<file path="config.mk">
export PLATFORM = asap7
export DESIGN_NAME = instr_fetch_buffer
export DESIGN_NICKNAME = d
export VERILOG_FILES = /design/src/rtl/instr_fetch_buffer.sv
export SDC_FILE = /design/constraint.sdc
export NUM_CORES = 1
export LEC_CHECK = 0
export ABC_AREA = 1
export BUFFER_PORTS_ARGS = -buffer_cell BUFx2_ASAP7_75t_R
export CORE_MARGIN = 2.5
export CORE_UTILIZATION = 60
export CORNER = BC
export DETAILED_ROUTE_END_ITERATION = 10
export PLACE_DENSITY = 0.82
export SLEW_MARGIN = 20
export SYNTH_ARGS = -nofsm -noshare
export SYNTH_HDL_FRONTEND = slang
export SYNTH_SLANG_ARGS = --single-unit
</file>
<file path="constraint.sdc">
# times in ps, capacitances in fF
create_clock -name clk -period 350 [get_ports clk]
set_input_delay 70 -clock clk [delete_from_list [all_inputs] [get_ports clk]]
set_output_delay 70 -clock clk [all_outputs]
set_load 2 [all_outputs]
</file>
<file path="src/rtl/instr_fetch_buffer.sv">
// Instruction fetch front end: single-outstanding word fetch, PC/instruction FIFO, redirect flush.
// Optional build macro IFB_PERF_CNT_EN adds the fetch_count accepted-instruction counter output.
module instr_fetch_buffer #(
    parameter int          DEPTH    = 4,
    parameter logic [31:0] RESET_PC = 32'h0000_0000
) (
    input  logic        clk,
    input  logic        rst_n,
    input  logic        redirect,
    input  logic [31:0] redirect_pc,
    output logic        mem_req,
    output logic [31:0] mem_addr,
    input  logic        mem_ack,
    input  logic [31:0] mem_rdata,
    output logic        inst_valid,
    output logic [31:0] inst_data,
    output logic [31:0] inst_pc,
    input  logic        inst_ready
`ifdef IFB_PERF_CNT_EN
    ,
    output logic [31:0] fetch_count
`endif
);

    localparam int AW = (DEPTH > 1) ? $clog2(DEPTH) : 1;
    localparam int CW = AW + 1;
    localparam logic [CW-1:0] DEPTH_C = CW'(DEPTH);

    localparam logic [1:0] S_IDLE    = 2'd0;
    localparam logic [1:0] S_REQ     = 2'd1;
    localparam logic [1:0] S_DISCARD = 2'd2;

    logic [1:0]    state_q;
    logic [31:0]   fetch_pc_q;
    logic [AW-1:0] wr_ptr_q;
    logic [AW-1:0] rd_ptr_q;
    logic [CW-1:0] count_q;
    logic          mem_req_q;
    logic [31:0]   mem_addr_q;

    logic [31:0] data_mem [DEPTH];
    logic [31:0] pc_mem   [DEPTH];

    logic          push;
    logic          pop;
    logic [CW-1:0] count_after;
    logic [31:0]   redirect_tgt;
    logic [31:0]   next_pc;
    logic          unused_pc_bits;

    assign inst_valid     = (count_q != '0);
    // A redirect cancels any same-cycle FIFO traffic, so both strobes are qualified with it.
    assign pop            = inst_valid & inst_ready & ~redirect;
    assign push           = (state_q == S_REQ) & mem_ack & ~redirect;
    assign count_after    = count_q + CW'(1) - {{AW{1'b0}}, pop};
    assign redirect_tgt   = {redirect_pc[31:2], 2'b00};
    assign next_pc        = fetch_pc_q + 32'd4;
    assign unused_pc_bits = ^redirect_pc[1:0];

    assign mem_req   = mem_req_q;
    assign mem_addr  = mem_addr_q;
    assign inst_data = inst_valid ? data_mem[rd_ptr_q] : '0;
    assign inst_pc   = inst_valid ? pc_mem[rd_ptr_q]   : '0;

    always_ff @(posedge clk) begin
        if (!rst_n) begin
            state_q    <= S_IDLE;
            fetch_pc_q <= RESET_PC;
            wr_ptr_q   <= '0;
            rd_ptr_q   <= '0;
            count_q    <= '0;
            mem_req_q  <= 1'b0;
            mem_addr_q <= '0;
        end else begin
            if (redirect) begin
                wr_ptr_q   <= '0;
                rd_ptr_q   <= '0;
                count_q    <= '0;
                fetch_pc_q <= redirect_tgt;
            end else begin
                if (push) begin
                    wr_ptr_q   <= wr_ptr_q + AW'(1);
                    fetch_pc_q <= next_pc;
                end
                if (pop) begin
                    rd_ptr_q <= rd_ptr_q + AW'(1);
                end
                count_q <= count_q + {{AW{1'b0}}, push} - {{AW{1'b0}}, pop};
            end

            case (state_q)
                S_IDLE: begin
                    if (!redirect && (count_q < DEPTH_C)) begin
                        state_q    <= S_REQ;
                        mem_req_q  <= 1'b1;
                        mem_addr_q <= fetch_pc_q;
                    end
                end
                S_REQ: begin
                    if (mem_ack) begin
                        if (!redirect && (count_after < DEPTH_C)) begin
                            mem_addr_q <= next_pc;
                        end else begin
                            state_q   <= S_IDLE;
                            mem_req_q <= 1'b0;
                        end
                    end else if (redirect) begin
                        // The bus request cannot be withdrawn; wait for its ack and drop the data.
                        state_q <= S_DISCARD;
                    end
                end
                S_DISCARD: begin
                    if (mem_ack) begin
                        state_q   <= S_IDLE;
                        mem_req_q <= 1'b0;
                    end
                end
                default: begin
                    state_q   <= S_IDLE;
                    mem_req_q <= 1'b0;
                end
            endcase
        end
    end

    always_ff @(posedge clk) begin
        if (push && rst_n) begin
            data_mem[wr_ptr_q] <= mem_rdata;
            pc_mem[wr_ptr_q]   <= fetch_pc_q;
        end
    end

`ifdef IFB_PERF_CNT_EN
    always_ff @(posedge clk) begin
        if (!rst_n) begin
            fetch_count <= '0;
        end else if (pop) begin
            fetch_count <= fetch_count + 32'd1;
        end
    end
`else
    // Counter logic is absent in this build.
`endif

endmodule

</file>
<file path="asap7_excerpts/config.mk">
# From asap7/config.mk (excerpt)
# The design's config.mk overrides what is set with ?=.
export DONT_USE_CELLS          = *x1p*_ASAP7* *xp*_ASAP7*
export DONT_USE_CELLS          += SDF* ICG*
export MIN_ROUTING_LAYER       ?= M2
export MIN_CLK_ROUTING_LAYER   ?= M4
export MAX_ROUTING_LAYER       ?= M7
</file>
<file path="asap7_excerpts/tech.lef">
# From asap7/lef/asap7_tech_1x_201209.lef (excerpt)
LAYER M2
  TYPE ROUTING ;
  DIRECTION HORIZONTAL ;
  WIDTH 0.018 ;
  PITCH 0.045 0.036 ;
END M2
LAYER M3
  TYPE ROUTING ;
  DIRECTION VERTICAL ;
  PITCH 0.036 ;
  WIDTH 0.018 ;
END M3
LAYER M4
  TYPE ROUTING ;
  DIRECTION HORIZONTAL ;
  PITCH 0.048 ;
  WIDTH 0.024 ;
END M4
LAYER M5
  TYPE ROUTING ;
  DIRECTION VERTICAL ;
  PITCH 0.048 ;
  WIDTH 0.024 ;
END M5
LAYER M6
  TYPE ROUTING ;
  DIRECTION HORIZONTAL ;
  PITCH 0.064 ;
  WIDTH 0.032 ;
END M6
LAYER M7
  TYPE ROUTING ;
  DIRECTION VERTICAL ;
  PITCH 0.064 ;
  WIDTH 0.032 ;
  TYPE ROUTING ;
  DIRECTION VERTICAL ;
END M7
# From asap7/lef/asap7sc7p5t_28_R_1x_220121a.lef (excerpt)
SITE asap7sc7p5t
  CLASS CORE ;
  SIZE 0.054 BY 0.270 ;
END asap7sc7p5t
</file>
<file path="asap7_excerpts/setRC.tcl">
# From asap7/setRC.tcl (excerpt)
# kohm/um and fF/um, for estimates until the routed wires are extracted.
set_layer_rc -layer M2 -resistance 4.62311E-02 -capacitance 1.84542E-01
set_layer_rc -layer M3 -resistance 3.63251E-02 -capacitance 1.53955E-01
set_layer_rc -layer M4 -resistance 2.03083E-02 -capacitance 1.89434E-01
set_layer_rc -layer M5 -resistance 1.93005E-02 -capacitance 1.71593E-01
set_layer_rc -layer M6 -resistance 1.18619E-02 -capacitance 1.76146E-01
set_layer_rc -layer M7 -resistance 1.25311E-02 -capacitance 1.47030E-01
set_wire_rc -signal -resistance 3.23151E-02 -capacitance 1.73323E-01
set_wire_rc -clock -resistance 5.13971E-02 -capacitance 1.44549E-01
</file>
<file path="asap7_excerpts/cells.lib">
/* Parts of the Liberty data used for synthesis and timing (excerpt, values as in the source).
   Cells: for some kinds of gate, the type with the most total area after synthesis of run 1. Some
   cells of the worst setup path after layout of run 1 are included. Delay tables are given for some
   arcs of that path, cut to the rows and columns near its slews and loads. Units and nominal
   conditions, the same in each file, are given once. Other cells, attributes and tables are
   omitted. */
/* asap7/lib/NLDM/asap7sc7p5t_AO_RVT_FF_nldm_211120.lib.gz */
library (asap7sc7p5t_AO_RVT_FF_nldm_211120) {
  delay_model : table_lookup;
  capacitive_load_unit (1,ff);
  leakage_power_unit : "1pW";
  time_unit : "1ps";
  voltage_unit : "1V";
  nom_temperature : 0;
  nom_voltage : 0.77;
  operating_conditions (PVT_0P77V_0C) {
    process : 1;
    temperature : 0;
    voltage : 0.77;
  }
  lu_table_template (delay_template_7x7_x1) {
    variable_1 : input_net_transition;
    variable_2 : total_output_net_capacitance;
  }
  cell (AO21x1_ASAP7_75t_R) {
    area : 0.08748;
    leakage_power () {
      value : 82.0151;
    }
    pin (Y) {
      direction : output;
      function : "(A1 * A2) + (B)";
      timing () {
        related_pin : "A2";
        timing_sense : positive_unate;
        timing_type : combinational;
        cell_fall (delay_template_7x7_x1) {
          index_1 ("10, 20, 40");
          index_2 ("0.72, 1.44");
          values ( \
            "14.8948, 17.0571", \
            "17.4909, 19.6835", \
            "21.1703, 23.4258" \
          );
        }
      }
    }
    pin (A1) {
      direction : input;
      capacitance : 0.620008;
      rise_capacitance : 0.620008;
      fall_capacitance : 0.611597;
    }
    pin (A2) {
      direction : input;
      capacitance : 0.634173;
      rise_capacitance : 0.634173;
      fall_capacitance : 0.634001;
    }
    pin (B) {
      direction : input;
      capacitance : 0.634463;
      rise_capacitance : 0.626818;
      fall_capacitance : 0.634463;
    }
  }
}
/* asap7/lib/NLDM/asap7sc7p5t_INVBUF_RVT_FF_nldm_220122.lib.gz */
library (asap7sc7p5t_INVBUF_RVT_FF_nldm_211120) {
  lu_table_template (delay_template_7x7_x1) {
    variable_1 : input_net_transition;
    variable_2 : total_output_net_capacitance;
  }
  cell (BUFx2_ASAP7_75t_R) {
    area : 0.0729;
    leakage_power () {
      value : 86.9786;
    }
    pin (Y) {
      direction : output;
      function : "A";
    }
    pin (A) {
      direction : input;
      capacitance : 0.577042;
      rise_capacitance : 0.577042;
      fall_capacitance : 0.576706;
    }
  }
  cell (BUFx4_ASAP7_75t_R) {
    area : 0.10206;
    pin (Y) {
      direction : output;
      function : "A";
      timing () {
        related_pin : "A";
        timing_sense : positive_unate;
        timing_type : combinational;
        cell_fall (delay_template_7x7_x1) {
          index_1 ("40, 80, 160");
          index_2 ("11.52, 23.04");
          values ( \
            "37.0947, 44.4477", \
            "46.309, 53.9355", \
            "59.4302, 67.4496" \
          );
        }
      }
    }
    pin (A) {
      direction : input;
      capacitance : 0.581966;
      rise_capacitance : 0.581966;
      fall_capacitance : 0.581489;
    }
  }
  cell (INVx4_ASAP7_75t_R) {
    area : 0.08748;
    pin (Y) {
      direction : output;
      function : "!A";
      timing () {
        related_pin : "A";
        timing_sense : negative_unate;
        timing_type : combinational;
        cell_fall (delay_template_7x7_x1) {
          index_1 ("10, 20, 40");
          index_2 ("23.04, 46.08, 92.16");
          values ( \
            "18.0819, 31.5197, 58.4424", \
            "21.2275, 34.5798, 61.6014", \
            "27.2137, 41.056, 68.0348" \
          );
        }
      }
    }
    pin (A) {
      direction : input;
      capacitance : 2.5933;
      rise_capacitance : 2.5933;
      fall_capacitance : 2.58961;
    }
  }
}
/* asap7/lib/NLDM/asap7sc7p5t_OA_RVT_FF_nldm_211120.lib.gz */
library (asap7sc7p5t_OA_RVT_FF_nldm_211120) {
  cell (OA21x2_ASAP7_75t_R) {
    area : 0.10206;
    leakage_power () {
      value : 118.393;
    }
    pin (Y) {
      direction : output;
      function : "(A1 * B) + (A2 * B)";
    }
    pin (A1) {
      direction : input;
      capacitance : 0.618357;
      rise_capacitance : 0.61012;
      fall_capacitance : 0.618357;
    }
    pin (A2) {
      direction : input;
      capacitance : 0.64849;
      rise_capacitance : 0.64849;
      fall_capacitance : 0.648421;
    }
    pin (B) {
      direction : input;
      capacitance : 0.636321;
      rise_capacitance : 0.636321;
      fall_capacitance : 0.629252;
    }
  }
}
/* asap7/lib/NLDM/asap7sc7p5t_SIMPLE_RVT_FF_nldm_211120.lib.gz */
library (asap7sc7p5t_SIMPLE_RVT_FF_nldm_250407) {
  cell (NAND2x1_ASAP7_75t_R) {
    area : 0.08748;
    cell_leakage_power : 73.0228;
    leakage_power () {
      value : 73.0228;
    }
    pin (Y) {
      direction : output;
      function : "(!A) + (!B)";
    }
    pin (A) {
      direction : input;
      capacitance : 1.07898;
      rise_capacitance : 1.07898;
      fall_capacitance : 1.04531;
    }
    pin (B) {
      direction : input;
      capacitance : 1.08055;
      rise_capacitance : 1.07894;
      fall_capacitance : 1.08055;
    }
  }
}
/* asap7/lib/NLDM/asap7sc7p5t_SEQ_RVT_FF_nldm_220123.lib */
library (asap7sc7p5t_SEQ_RVT_FF_nldm_220123) {
  lu_table_template (delay_template_7x7) {
    variable_1 : input_net_transition;
    variable_2 : total_output_net_capacitance;
  }
  cell (DFFHQNx1_ASAP7_75t_R) {
    area : 0.2916;
    leakage_power () {
      value : 150.698;
    }
    pin (QN) {
      direction : output;
      function : "IQN";
    }
    pin (CLK) {
      direction : input;
      capacitance : 0.52201;
      rise_capacitance : 0.517449;
      fall_capacitance : 0.52201;
    }
    pin (D) {
      direction : input;
      capacitance : 0.62135;
      rise_capacitance : 0.62135;
      fall_capacitance : 0.619256;
    }
    ff (IQN,IQNN) {
      clocked_on : "CLK";
      next_state : "!D";
    }
  }
  cell (DFFHQNx2_ASAP7_75t_R) {
    area : 0.30618;
    pin (QN) {
      direction : output;
      function : "IQN";
      timing () {
        related_pin : "CLK";
        timing_sense : non_unate;
        timing_type : rising_edge;
        cell_rise (delay_template_7x7) {
          index_1 ("10, 20, 40");
          index_2 ("1.44, 2.88, 5.76");
          values ( \
            "40.9389, 44.7913, 50.9558", \
            "43.5267, 47.3786, 53.5183", \
            "47.2823, 51.1412, 57.2802" \
          );
        }
      }
    }
    pin (CLK) {
      direction : input;
      capacitance : 0.521959;
      rise_capacitance : 0.517415;
      fall_capacitance : 0.521959;
    }
    pin (D) {
      direction : input;
      capacitance : 0.621553;
      rise_capacitance : 0.621553;
      fall_capacitance : 0.619432;
    }
    ff (IQN,IQNN) {
      clocked_on : "CLK";
      next_state : "!D";
    }
  }
}
</file>
[Word-level counts from Yosys, hierarchy flattened]
Memories as Yosys holds them, arrays and structs flattened. A register that Yosys moved wholly into a read port is not among the register bits.
Cells that the tools add are included.
Widths: inputs -> output; s select.
Storage, ports and cells
  register bits: 74
  bits in latches: 0
  bits in writable memories: 256
  ROM bits: 0
  memories: 2
Cells by class
  add/subtract/negate cells: 7
  multipliers: 0
  div/mod/pow operators: 0
  order comparisons: 2
  equality and inequality tests: 9
  shift-type cells: 0
  mux-type cells: 25
  bitwise gates (word level): 6
  reduce and logical (&&, ||, !) cells: 12
Memory list
  data_mem: depth 4, width 32, read ports 1, clocked after Yosys merged registers in 1, wr ports 1, line 41  | logic [31:0] data_mem [DEPTH];
  pc_mem: depth 4, width 32, read ports 1, clocked after Yosys merged registers in 1, wr ports 1, line 42  | logic [31:0] pc_mem [DEPTH];
Operator list (number)
  $mux 32: 7
  $pmux 32 s2: 1
  $add 32x3->32 const B: 1
  $mux 2: 9
  $reduce_and 4->1: 3
  $ne 2x2->1 const B: 4
  $lt 3x3->1 const B: 2
  $mux 1: 6
  $ne 3x3->1 const B: 2
  $pmux 2 s3: 1
  $sub 3x1->3: 2
  $add 2x1->2 const B: 2
  $and 1x1->1: 4
  $reduce_bool 2->1: 2
  $add 3x1->3: 1
  $add 3x1->3 const B: 1
  $logic_and 1x1->1: 3
  $pmux 1 s3: 1
  $reduce_bool 3->1: 1
  $eq 2x1->1 const B: 1
  $eq 2x2->1 const B: 1
  $logic_not 2->1: 1
  $ne 2x1->1 const B: 1
  $not 1->1: 2
  other kinds (2): 2

[Longest topological paths before layout]
Gate-level depths: netlist of run 1.
  depth in word-level cells: 9
  depth in mapped cells: 11
  gate-level depth less buffers: 11

[Least setup slack after synthesis of run 1]
Ideal clock, no wire load.
  kind: input port to flip-flop
  start: input port mem_ack
  end: register count_q[2]
  setup time: 15.0 ps
  arrival: 233.1 ps
  setup slack: 101.8 ps
  cell stages on the path: 10
  buffers on the path: 0
  cells stage by stage: INVx1 -> NOR2x2 -> AND2x4 -> INVx2 -> XOR2x2 -> OR2x2 -> INVx1 -> FAx1 -> XOR2x2 -> AND2x2
Between the ends
  word-level cells in the longest chain between the ends: 4
RTL lines
  from (decl): line 13  | input logic mem_ack,
  $and 1x1->1 (2 in a row): line 54  | assign push = (state_q == S_REQ) & mem_ack & ~redirect;
  $add 3x1->3: line 88  | count_q <= count_q + {{AW{1'b0}}, push} - {{AW{1'b0}}, pop};
  $sub 3x1->3: line 88
  to (signal assigned): line 88
  to (decl): line 37  | logic [CW-1:0] count_q;
Every way passes these cells.
A chain may end at the register's enable or synchronous reset.

[The excerpt's cells in the synthesized netlist of run 1]
Instances and area
  DFFHQNx1: number 320, total area 93.312 um^2
  OA21x2: number 267, total area 27.250 um^2
  NAND2x1: number 286, total area 25.019 um^2
  AO21x1: number 269, total area 23.532 um^2
  BUFx2: number 85, total area 6.196 um^2
  types not in the excerpt (27): number 478, total area 48.814 um^2
  all cells: number 1705, total area 224.124 um^2

[Worst setup path after layout of run 1, arc by arc]
Loads are pin plus wire capacitance. Wire resistance can move a delay away from a plain table lookup.
Start of the path
  kind: flip-flop to output port
  clock arrival at the launching flip-flop: 72.4 ps
Arc by arc
  DFFHQNx2: arc CLK -> QN, edges rise -> rise, wire delay to the input 0.0 ps, input transition 11.4 ps, fanout 2, output load 3.63 fF, cell delay 46.7 ps, arrival at the output 119.1 ps
  INVx4: arc A -> Y, edges rise -> fall, wire delay to the input 0.1 ps, input transition 22.8 ps, fanout 39, output load 36.64 fF, cell delay 18.3 ps, arrival at the output 137.6 ps
  BUFx4: arc A -> Y, edges fall -> fall, wire delay to the input 25.8 ps, input transition 93.9 ps, fanout 18, output load 17.08 fF, cell delay 51.7 ps, arrival at the output 215.0 ps
  AO21x1: arc A2 -> Y, edges fall -> fall, wire delay to the input 1.9 ps, input transition 31.2 ps, fanout 1, output load 1.31 fF, cell delay 21.3 ps, arrival at the output 238.3 ps
  AOI21x1: arc A1 -> Y, edges fall -> rise, wire delay to the input 0.1 ps, input transition 10.5 ps, fanout 1, output load 2.04 fF, cell delay 11.6 ps, arrival at the output 249.9 ps
  BUFx2: arc A -> Y, edges rise -> rise, wire delay to the input 0.7 ps, input transition 28.0 ps, fanout 1, output load 2.20 fF, cell delay 19.7 ps, arrival at the output 270.3 ps
At the end point
  arrival: 270.5 ps
  required time: 280.0 ps
  setup slack: 9.5 ps

==> flow_summary.ini, run 1 <==
[floorplan]
std_cell_rows = 70
boundaryPins = 167
floorplan.initialDensity_pct = 61.5
core_region_area_sq_um = 364
die_w_um = 24.3
die_area_sq_um = 592
die_h_um = 24.3

[clocking]
cts_htree_levels = 2
cts.sinks = 320
cts-buffers-inserted = 38
cts_tree = built
clock_path_buffers = 3
clk_pin_slew_ps = 13
clock-root-buffer = BUFx4
clkLatencyLatePin_ps = 74
post_cts_hold_buffer_count = 0

[power]
irDropWorstVdd_v = 0.00426
swShare_pct = 25.8
clock_power_share_pct = 31.4
power.sequential.fraction_pct = 48.1
relative_contribution_of_combinational_cells_to_total_power_pct = 20.5
cell_int_power_mw = 2.67
total_leakage_power_nw = 158
total_switching_power_mw = 0.929
power.density_nw_per_um2 = 14800

[timing]
post-route-period-util_pct = 97.3
skew_ps = 6.44
final.hold.worst_slack_ps = 10.0
grt_setup_unrepaired = no
timing.fmax_mhz = 2940
worst_pin_slew_ps = 170
report.final.setup_viol = 0
fin_setup_tns_ps = 0
slew_headroom_pct = 46.8
hold_viol_final = 0
final-max-slew-violation-count = 0
finalWorstPathRequiredPeriod_ps = 341

[grt]
gr-total-overflow = 0
grt_pass1_vias = 13865
grt_pass1_wl_um = 7170
grt_start_max_net_pins = 125
grt_util_all_layers_pct = 9.15

[yosys]
synth_area_per_cell_sq_um = 0.131
syn-instance-count = 1705
netlist.top_cell.by_area = DFFHQNx1
synth_area_sq_um = 224
synth_cell_types = 32
synth-seq-area-share_pct = 41.6
ys_top_cells_by_area = DFFHQNx1 (42%), OA21x2 (12%), NAND2x1 (11%)
ys_seq_elements = 320
yosysWarnings = 1
synth_top_area_share_pct = 41.6

[placement]
gpl.final_weighted_congestion = 0.539
post-dp-hpwl_um = 3050
portBuffers = 160

[critical_path]
cp_num_buf_inv = 3
critPathRequiredTime_ps = 280
timing.critical_path.slowest_cell_delay_ps = 52
critPathKind = register to output port
critical_path_endpoint_category = output port
timing.critical_path.cells = INVx4 > BUFx4 > AO21x1 > AOI21x1 > BUFx2
timing.critical_path.max_delay_family = buffers and inverters
crit_path_top_delay_cell = BUFx4
crit_fanout = 39
worst_r2r_path_depth = 9
crit_arrival_ps = 271
setup.worst_path.start_class = register
timing.rr.start = state_q[0]
rr_endpoint = data_mem[2][3]
r2r_slack_ps = 66

[route]
detail_route.drc_violations = 0
wl_um = 4600
antenna_left = 0
wirelength_m2_um = 1770
wire_per_inst_um = 2.32
m4_wirelength_um = 565
via_count = 15256
post_drt_via_cell_ratio = 7.69
drt_pass1_iterations = 4
drtIter0Drc = 325
m3WireLength_um = 2130

[hold_path]
hold_path.startpoint = redirect_pc[24]
hold_class = input port to register
worst_hold_path.endpoint = fetch_pc_q[24]
min_path_cells = 3

[status]
run_status = completed

[final_layout]
fin_nets = 1888
most-common-layout-cells = DFFHQNx1 (318), NAND2x1 (284), AO21x1 (269)
layout.cells.most_common = DFFHQNx1
drive_above_1_share_pct = 33.3
area_growth_pct = 8.55
number_of_inserted_diodes = 0

[run]
drv_cap = 0
[synth_stat cells (all sizes together)]
| master | instances |
|---|---|
| AND2 | 35 |
| AND3 | 15 |
| AND4 | 1 |
| AO21 | 269 |
| AO22 | 26 |
| AO32 | 8 |
| AOI21 | 105 |
| AOI211 | 5 |
| AOI22 | 10 |
| BUF | 130 |
| DFFHQN | 320 |
| FA | 1 |
| INV | 90 |
| NAND2 | 291 |
| NAND3 | 7 |
| NOR2 | 49 |
| NOR3 | 5 |
| OA21 | 267 |
| OAI21 | 41 |
| OAI22 | 3 |
| OR2 | 3 |
| OR4 | 3 |
| TIELO | 1 |
| XOR2 | 20 |
[worst max path at each step]
stage | from | to | slack [ps] | cells after the start
3_5_place_dp | redirect | data_mem[2][7] | 55 | 8
3_3_place_gp | redirect | data_mem[0][12] | 55 | 8
2_1_floorplan | mem_ack | count_q[2] | 102 | 10
4_1_cts | register | inst_pc[20] | 3 | 6
6_report | register | inst_pc[20] | 9 | 5
5_1_grt | register | inst_data[5] | 3 | 5
[logic make-up (layout without fill, tap and decap cells)]
family	Yosys count	in the layout	share of synthesized area (%)
buffers and inverters	220	357	6.75
XOR/XNOR	20	20	1.43
AO/OA/AOI/OAI	734	734	33.4
flip-flops	320	320	41.6
adder cells (fa/ha/maj)	1	1	0.0911
other	1	4	0.0195
AND/OR/NAND/NOR	409	409	16.6
[state kept, by name, summed over array words and instances, names as in the netlist, named ones only]
name        count
count_q         3
rd_ptr_q        2
pc_mem        120
mem_addr       30
fetch_pc_q     30
wr_ptr_q        2
data_mem      128
mem_req         1
state_q         2
[area by class of cell]
class	count	area, sq um
Clock inverter	2	0.146
Multi-Input combinational cell	1164	116
Clock buffer	65	9.14
Tap cell	140	4.08
Tie cell	4	0.175
Inverter	90	4.13
Fill cell	1847	121
Timing Repair Buffer	200	16.5
Sequential cell	320	93.3
[metrics by stage]
step | util (%) | std cells | area (sq um) | setup WS [ps] | power, mW
after floorplan | - | 1708 | 224 | 102 | 2.41
after global placement | 64.1 | 1917 | 234 | 55.5 | 2.51
after detailed placement | 64.1 | 1917 | 234 | 55.3 | 2.51
after CTS | 66.7 | 1984 | 243 | 3.49 | 3.61
after global routing | 66.8 | 1985 | 243 | 2.66 | 3.70
final | 66.8 | 1985 | 243 | 9.46 | 3.60
[metal layers]
layer	part of all wire (%)	vias up	global-route usage, %
M1	-	5968	-
M2	38	8298	21.0
M3	46	850	17.6
M4	12	140	4.19
M5	3.0	0	1.82
M6	0	0	0
M7	0	-	0
[worst reg2reg max path, stage delays in order, from the launching register on]
cell and delay (ps):
DFFHQNx1 43, INVx2 11, NAND2x2 9, NOR2x2 9, AND2x4 22, INVx2 19
OR4x2 36, BUFx24 24, NAND2x1 80, OA21x2 19
[power by group through the flow]
stage | combinational (mW) | sequential (mW) | clock [mW]
finish | 0.740 | 1.73 | 1.13
global route | 0.775 | 1.74 | 1.18
CTS | 0.742 | 1.73 | 1.14
detailed placement | 0.738 | 1.78 | 0
global placement | 0.731 | 1.77 | 0
floorplan | 0.646 | 1.77 | 0
[what timing repair did]
| action | in CTS | in global routing |
|---|---|---|
| endpoints found under the hold margin | 0 | 0 |
| gates resized for setup | 0 | 5 |
| setup endpoints to repair | 0 | 35 |
| setup buffers | 0 | 0 |
Note: power is estimated with default switching activity, not from simulation.
==> run 2, diff against run 1 <==
Settings changed: CORE_UTILIZATION 60 to 54, PLACE_DENSITY 0.82 to 0.78.
Clock period 350 ps to 300 ps, I/O delays scaled along.
==> run 2 against run 1 <==
The flow now finishes with violations (negative setup slack). Largest power group unchanged. Global-route usage shrank 0.36 points. Setup slack lost 12 ps. First-iteration DRC count shrank 21%. Total power grew 19%. Combinational power grew 19%. Critical path depth is the same. Die area grew 8.8%. Highest routed layer unchanged. Clock-buffer cell count grew 1. Routed wire length grew 7.0%. Worst hold slack lost 4.3 ps.
==> flow_summary.ini, run 2 (synthesis results as in run 1) <==
[critical_path]
cpMostUsedCell = AO21x1
crit_path_top_delay_cell = DFFHQNx2
cp_num_buf_inv = 2
timing.critical_path.slowest_cell_delay_ps = 46
critical_path_endpoint_category = output port
crit_arrival_ps = 243
crit_fanout = 31
timing.critical_path.cells = BUFx6f > AO21x1 > AO21x1 > AOI21x1 > BUFx3
critPathRequiredTime_ps = 240
timing.critical_path.max_delay_family = compound AO/OA/AOI/OAI gates
setup.worst_path.start_class = register
critPathKind = register to output port

[timing]
finalWorstPathRequiredPeriod_ps = 303
timing.fmax_mhz = 3300
fin_setup_tns_ps = -19.8
grt_setup_unrepaired = yes
final.setup.worst_slack_ps = -3.00
post-route-period-util_pct = 101
hold_viol_final = 0
skew_ps = 5.07
final-max-slew-violation-count = 0
worst_pin_slew_ps = 151
slew_headroom_pct = 52.7
report.final.setup_viol = 12

[run]
drv_cap = 0

[final_layout]
layout.cells.most_common = DFFHQNx1
fin_nets = 1938
finalNonFillerCells = 2042
finish.instance_area_sq_um = 252
drive_above_1_share_pct = 35.1
top_register = data_mem
largest_reg_flops = 128
number_of_inserted_diodes = 0
layout.core_utilization_pct = 62.1
reg.largest.list = data_mem: 128 flops, pc_mem: 120 flops
most-common-layout-cells = DFFHQNx1 (319), NAND2x1 (283), AO21x1 (269)
area_growth_pct = 12.5

[power]
clock_power_share_pct = 32.1
swShare_pct = 25.5
relative_contribution_of_combinational_cells_to_total_power_pct = 20.5
cell_int_power_mw = 3.18
power.sequential.fraction_pct = 47.3
power.density_nw_per_um2 = 16900
total_switching_power_mw = 1.09
irDropWorstVdd_v = 0.00626
total_leakage_power_nw = 172

[route]
wire_per_inst_um = 2.41
via_count = 15576
detail_route.drc_violations = 0
drtIter0Drc = 258
drt_pass1_iterations = 4
post_drt_via_cell_ratio = 7.63
wl_um = 4930
antenna_left = 0

[placement]
placed_area_sq_um = 235
placed_insts = 1924
portBuffers = 160
post_placement_setup_slack_ps = 19.6
gpl.final_weighted_congestion = 0.533
post-dp-hpwl_um = 3050

[floorplan]
die_h_um = 25.4
die_area_sq_um = 644
std_cell_rows = 74
core_region_area_sq_um = 406
die_w_um = 25.4
floorplan.initialDensity_pct = 55.2
boundaryPins = 167

[grt]
grt_start_max_net_pins = 75
grt_pass1_vias = 14117
gr-total-overflow = 0
grt_pass1_wl_um = 7460
grt_util_all_layers_pct = 8.79

[clocking]
clk_pin_slew_ps = 12
clock_path_buffers = 3
clock-root-buffer = BUFx4
cts_tree = built
cts.sinks = 320
cts_htree_levels = 2
clkLatencyLatePin_ps = 74
cts-buffers-inserted = 38

[status]
failed_checks = negative setup slack
run_status = finished, violations left

[hold_path]
hold_class = input port to register
run 2: area by class of cell:
cell class | instances | area, sq um
tie | 4 | 0.175
timing repair inverter | 2 | 0.233
inverter | 90 | 4.16
timing repair buffer | 248 | 24.3
tap | 148 | 4.32
sequential | 320 | 93.3
clock buffer | 66 | 9.71
multi-input combinational | 1164 | 116
fill | 2042 | 154
run 2: per-layer routing:
metal	wire length, um	up-vias	track usage [%]	share of wire, %
M7	0	-	0	0
M6	0	0	0	0
M5	159	0	2.30	3.2
M4	599	143	3.71	12
M3	2290	889	16.6	47
M2	1870	8477	20.3	38
M1	-	6067	-	-
run 2: worst reg2reg max path, stage delays in order (launching register included):
cell and delay, ps:
DFFHQNx1 43, INVx2 11, NAND2x2 9, NOR2x2 9
AND2x4 23, INVx2 17, OR4x2 39, BUFx24 27
NAND2x1 71, OA21x2 19
run 2: timing repair:
| action | CTS | global route |
|---|---|---|
| setup endpoints to repair | 62 | 61 |
| gates cloned | 6 | 8 |
| endpoints found under the hold margin | 10 | 32 |
| hold buffers | 10 | 12 |
| gates resized for setup | 23 | 58 |
| pin swaps | 0 | 10 |
| setup buffers | 9 | 8 |
run 2: worst paths after layout:
| path | slack [ps] | endpoint | start | cells past startpoint |
|---|---|---|---|---|
| max | -3 | inst_data[22] | register | 5 |
| min | 6 | data_mem[0][24] | mem_rdata[24] | 2 |
| max reg2reg | 22 | data_mem[0][11] | state_q[0] | 9 |
| min reg2reg | 36 | mem_addr[5] | mem_addr[5] | 1 |
run 2: power groups by stage:
stage / clock [mW] / sequential (mW) / combinational, mW
2_1_floorplan: 0 / 2.06 / 0.754
3_3_place_gp: 0 / 2.07 / 0.855
3_5_place_dp: 0 / 2.07 / 0.861
4_1_cts: 1.38 / 2.02 / 0.872
5_1_grt: 1.44 / 2.03 / 0.917
6_report: 1.37 / 2.02 / 0.877
run 2: stage by stage:
| stage | total power, mW | hold slack [ps] |
|---|---|---|
| 6_report | 4.27 | 5.72 |
| 2_1_floorplan | 2.82 | 35.1 |
| 3_5_place_dp | 2.93 | 36.2 |
| 5_1_grt | 4.39 | 0.00988 |
| 4_1_cts | 4.28 | 0.793 |
| 3_3_place_gp | 2.92 | 36.1 |
==> run 3, diff against run 2 <==
Settings changed: SETUP_SLACK_MARGIN set to 20.0.
==> run 3 against run 2 <==
The flow now finishes without violations. Setup slack better by 7.4 ps. Utilization rose by 0.20 points. Combinational power about the same. Routed wire length shrank 0.30%. Maximum frequency increased by 2.5%. Register-to-register slack improved by 5 ps. Clock power is essentially flat. Highest routed layer unchanged.
==> flow_summary.ini, run 3 (synthesis results as in run 1) <==
[route]
via_count = 15547
post_drt_via_cell_ratio = 7.62
wl_um = 4910
drtIter0Drc = 290
wire_per_inst_um = 2.41
detail_route.drc_violations = 0
antenna_left = 0
drt_pass1_iterations = 4

[timing]
report.final.setup_viol = 0
hold_viol_final = 0
finalWorstPathRequiredPeriod_ps = 296
final.hold.worst_slack_ps = 5.48
post-route-period-util_pct = 98.5
skew_ps = 4.48
timing.fmax_mhz = 3380
grt_setup_unrepaired = yes
final-max-slew-violation-count = 0
worst_pin_slew_ps = 152
slew_headroom_pct = 52.5
final.setup.worst_slack_ps = 4.42

[critical_path]
timing.critical_path.max_delay_family = buffers and inverters
setup.worst_path.start_class = register
timing.critical_path.cells = INVx2 > BUFx4f > AO21x1 > AO21x1 > AOI21x1 > BUFx3
cp_num_buf_inv = 3
crit_arrival_ps = 236
critPathKind = register to output port
r2r_slack_ps = 27
critical_path_endpoint_category = output port
crit_fanout = 27
rr_endpoint = data_mem[0][5]
worst_r2r_path_depth = 10
timing.critical_path.slowest_cell_delay_ps = 44
timing.rr.start = state_q[0]
cpMostUsedCell = AO21x1
crit_path_top_delay_cell = DFFHQNx1
critPathRequiredTime_ps = 240

[clocking]
cts-buffers-inserted = 38
cts.sinks = 320
cts_htree_levels = 2
cts_tree = built
clock_path_buffers = 3
clock-root-buffer = BUFx4
clkLatencyLatePin_ps = 73
clk_pin_slew_ps = 12

[power]
swShare_pct = 25.5
power.density_nw_per_um2 = 16900
report.power.total_mw = 4.27
clock_power_share_pct = 32.1
total_leakage_power_nw = 174
cell_int_power_mw = 3.18
relative_contribution_of_combinational_cells_to_total_power_pct = 20.6
irDropWorstVdd_v = 0.00633
total_switching_power_mw = 1.09
power.sequential.fraction_pct = 47.3

[floorplan]
die_w_um = 25.4
floorplan.initialDensity_pct = 55.2
die_h_um = 25.4
std_cell_rows = 74
die_area_sq_um = 644
core_region_area_sq_um = 406
boundaryPins = 167

[grt]
gr-total-overflow = 0
grt_pass1_wl_um = 7550
grt_util_all_layers_pct = 8.93
grt_pass1_vias = 14189
grt_start_max_net_pins = 75

[hold_path]
hold_class = input port to register
min_path_cells = 2
worst_hold_path.endpoint = data_mem[0][14]
hold_path.startpoint = mem_rdata[14]

[final_layout]
storage_cell_area_sq_um = 93.3
most-common-layout-cells = DFFHQNx1 (319), NAND2x1 (282), AO21x1 (269)
n_fill_cell = 2055
fin_nets = 1937
layout.core_utilization_pct = 62.3
number_of_inserted_diodes = 0
layout.cells.most_common = DFFHQNx1
multi_input_area_sq_um = 116
reg.largest.list = data_mem: 128 flops, pc_mem: 120 flops
drive_above_1_share_pct = 35.1
area_growth_pct = 12.8
top_register = data_mem
largest_reg_flops = 128

[placement]
post_placement_setup_slack_ps = 19.6
post-dp-hpwl_um = 3050
portBuffers = 160
gpl.final_weighted_congestion = 0.533

[run]
drv_cap = 0

[status]
run_status = completed
==> run 3: worst max path at each step <==
stage                     startpoint         endpoint  slack, ps  cells after the start
after floorplan              mem_ack       count_q[2]         62                     10
after global placement       mem_ack  data_mem[2][11]         22                      9
after detailed placement     mem_ack   data_mem[2][6]         20                      9
after CTS                   register      inst_pc[18]          5                      7
after global routing        register      inst_pc[19]         -6                      6
final                       register      inst_pc[31]          4                      6
==> run 3: cell type report <==
class                      count  area share [%]
clock buffer                  66            3.84
inverter                      90            1.66
multi-input combinational   1164            45.8
sequential                   320            36.9
tap                          148            1.71
tie                            4          0.0692
timing repair buffer         246            9.82
timing repair inverter         3           0.150
==> run 3: metrics by stage <==
stage | TNS [ps] | cell area (sq um) | instances
after floorplan | 0 | 224 | 1708
after global placement | 0 | 235 | 1924
after detailed placement | 0 | 235 | 1924
after CTS | 0 | 251 | 2025
after global routing | -216 | 253 | 2041
final | 0 | 253 | 2041
==> run 3: power by group through the flow <==
stage | logic (mW) | registers (mW) | clock network, mW
2_1_floorplan | 0.754 | 2.06 | 0
3_3_place_gp | 0.855 | 2.07 | 0
3_5_place_dp | 0.861 | 2.07 | 0
4_1_cts | 0.875 | 2.02 | 1.38
5_1_grt | 0.920 | 2.03 | 1.44
6_report | 0.880 | 2.02 | 1.37
==> run 3: layer usage <==
metal	vias up	global-route usage, %	wire length (um)
M7	-	0	0
M2	8444	20.3	1860
M3	898	17.1	2280
M4	140	3.82	604
M1	6065	-	-
M6	0	0	0
M5	0	2.32	158
==> run 3: what timing repair did <==
| item | in CTS | in global routing |
|---|---|---|
| hold buffers | 10 | 12 |
| gates cloned | 12 | 3 |
| hold endpoints to repair | 10 | 32 |
| pin swaps | 2 | 17 |
| setup buffers | 13 | 1 |
| gates resized for setup | 76 | 35 |
| endpoints found under the setup margin | 62 | 75 |
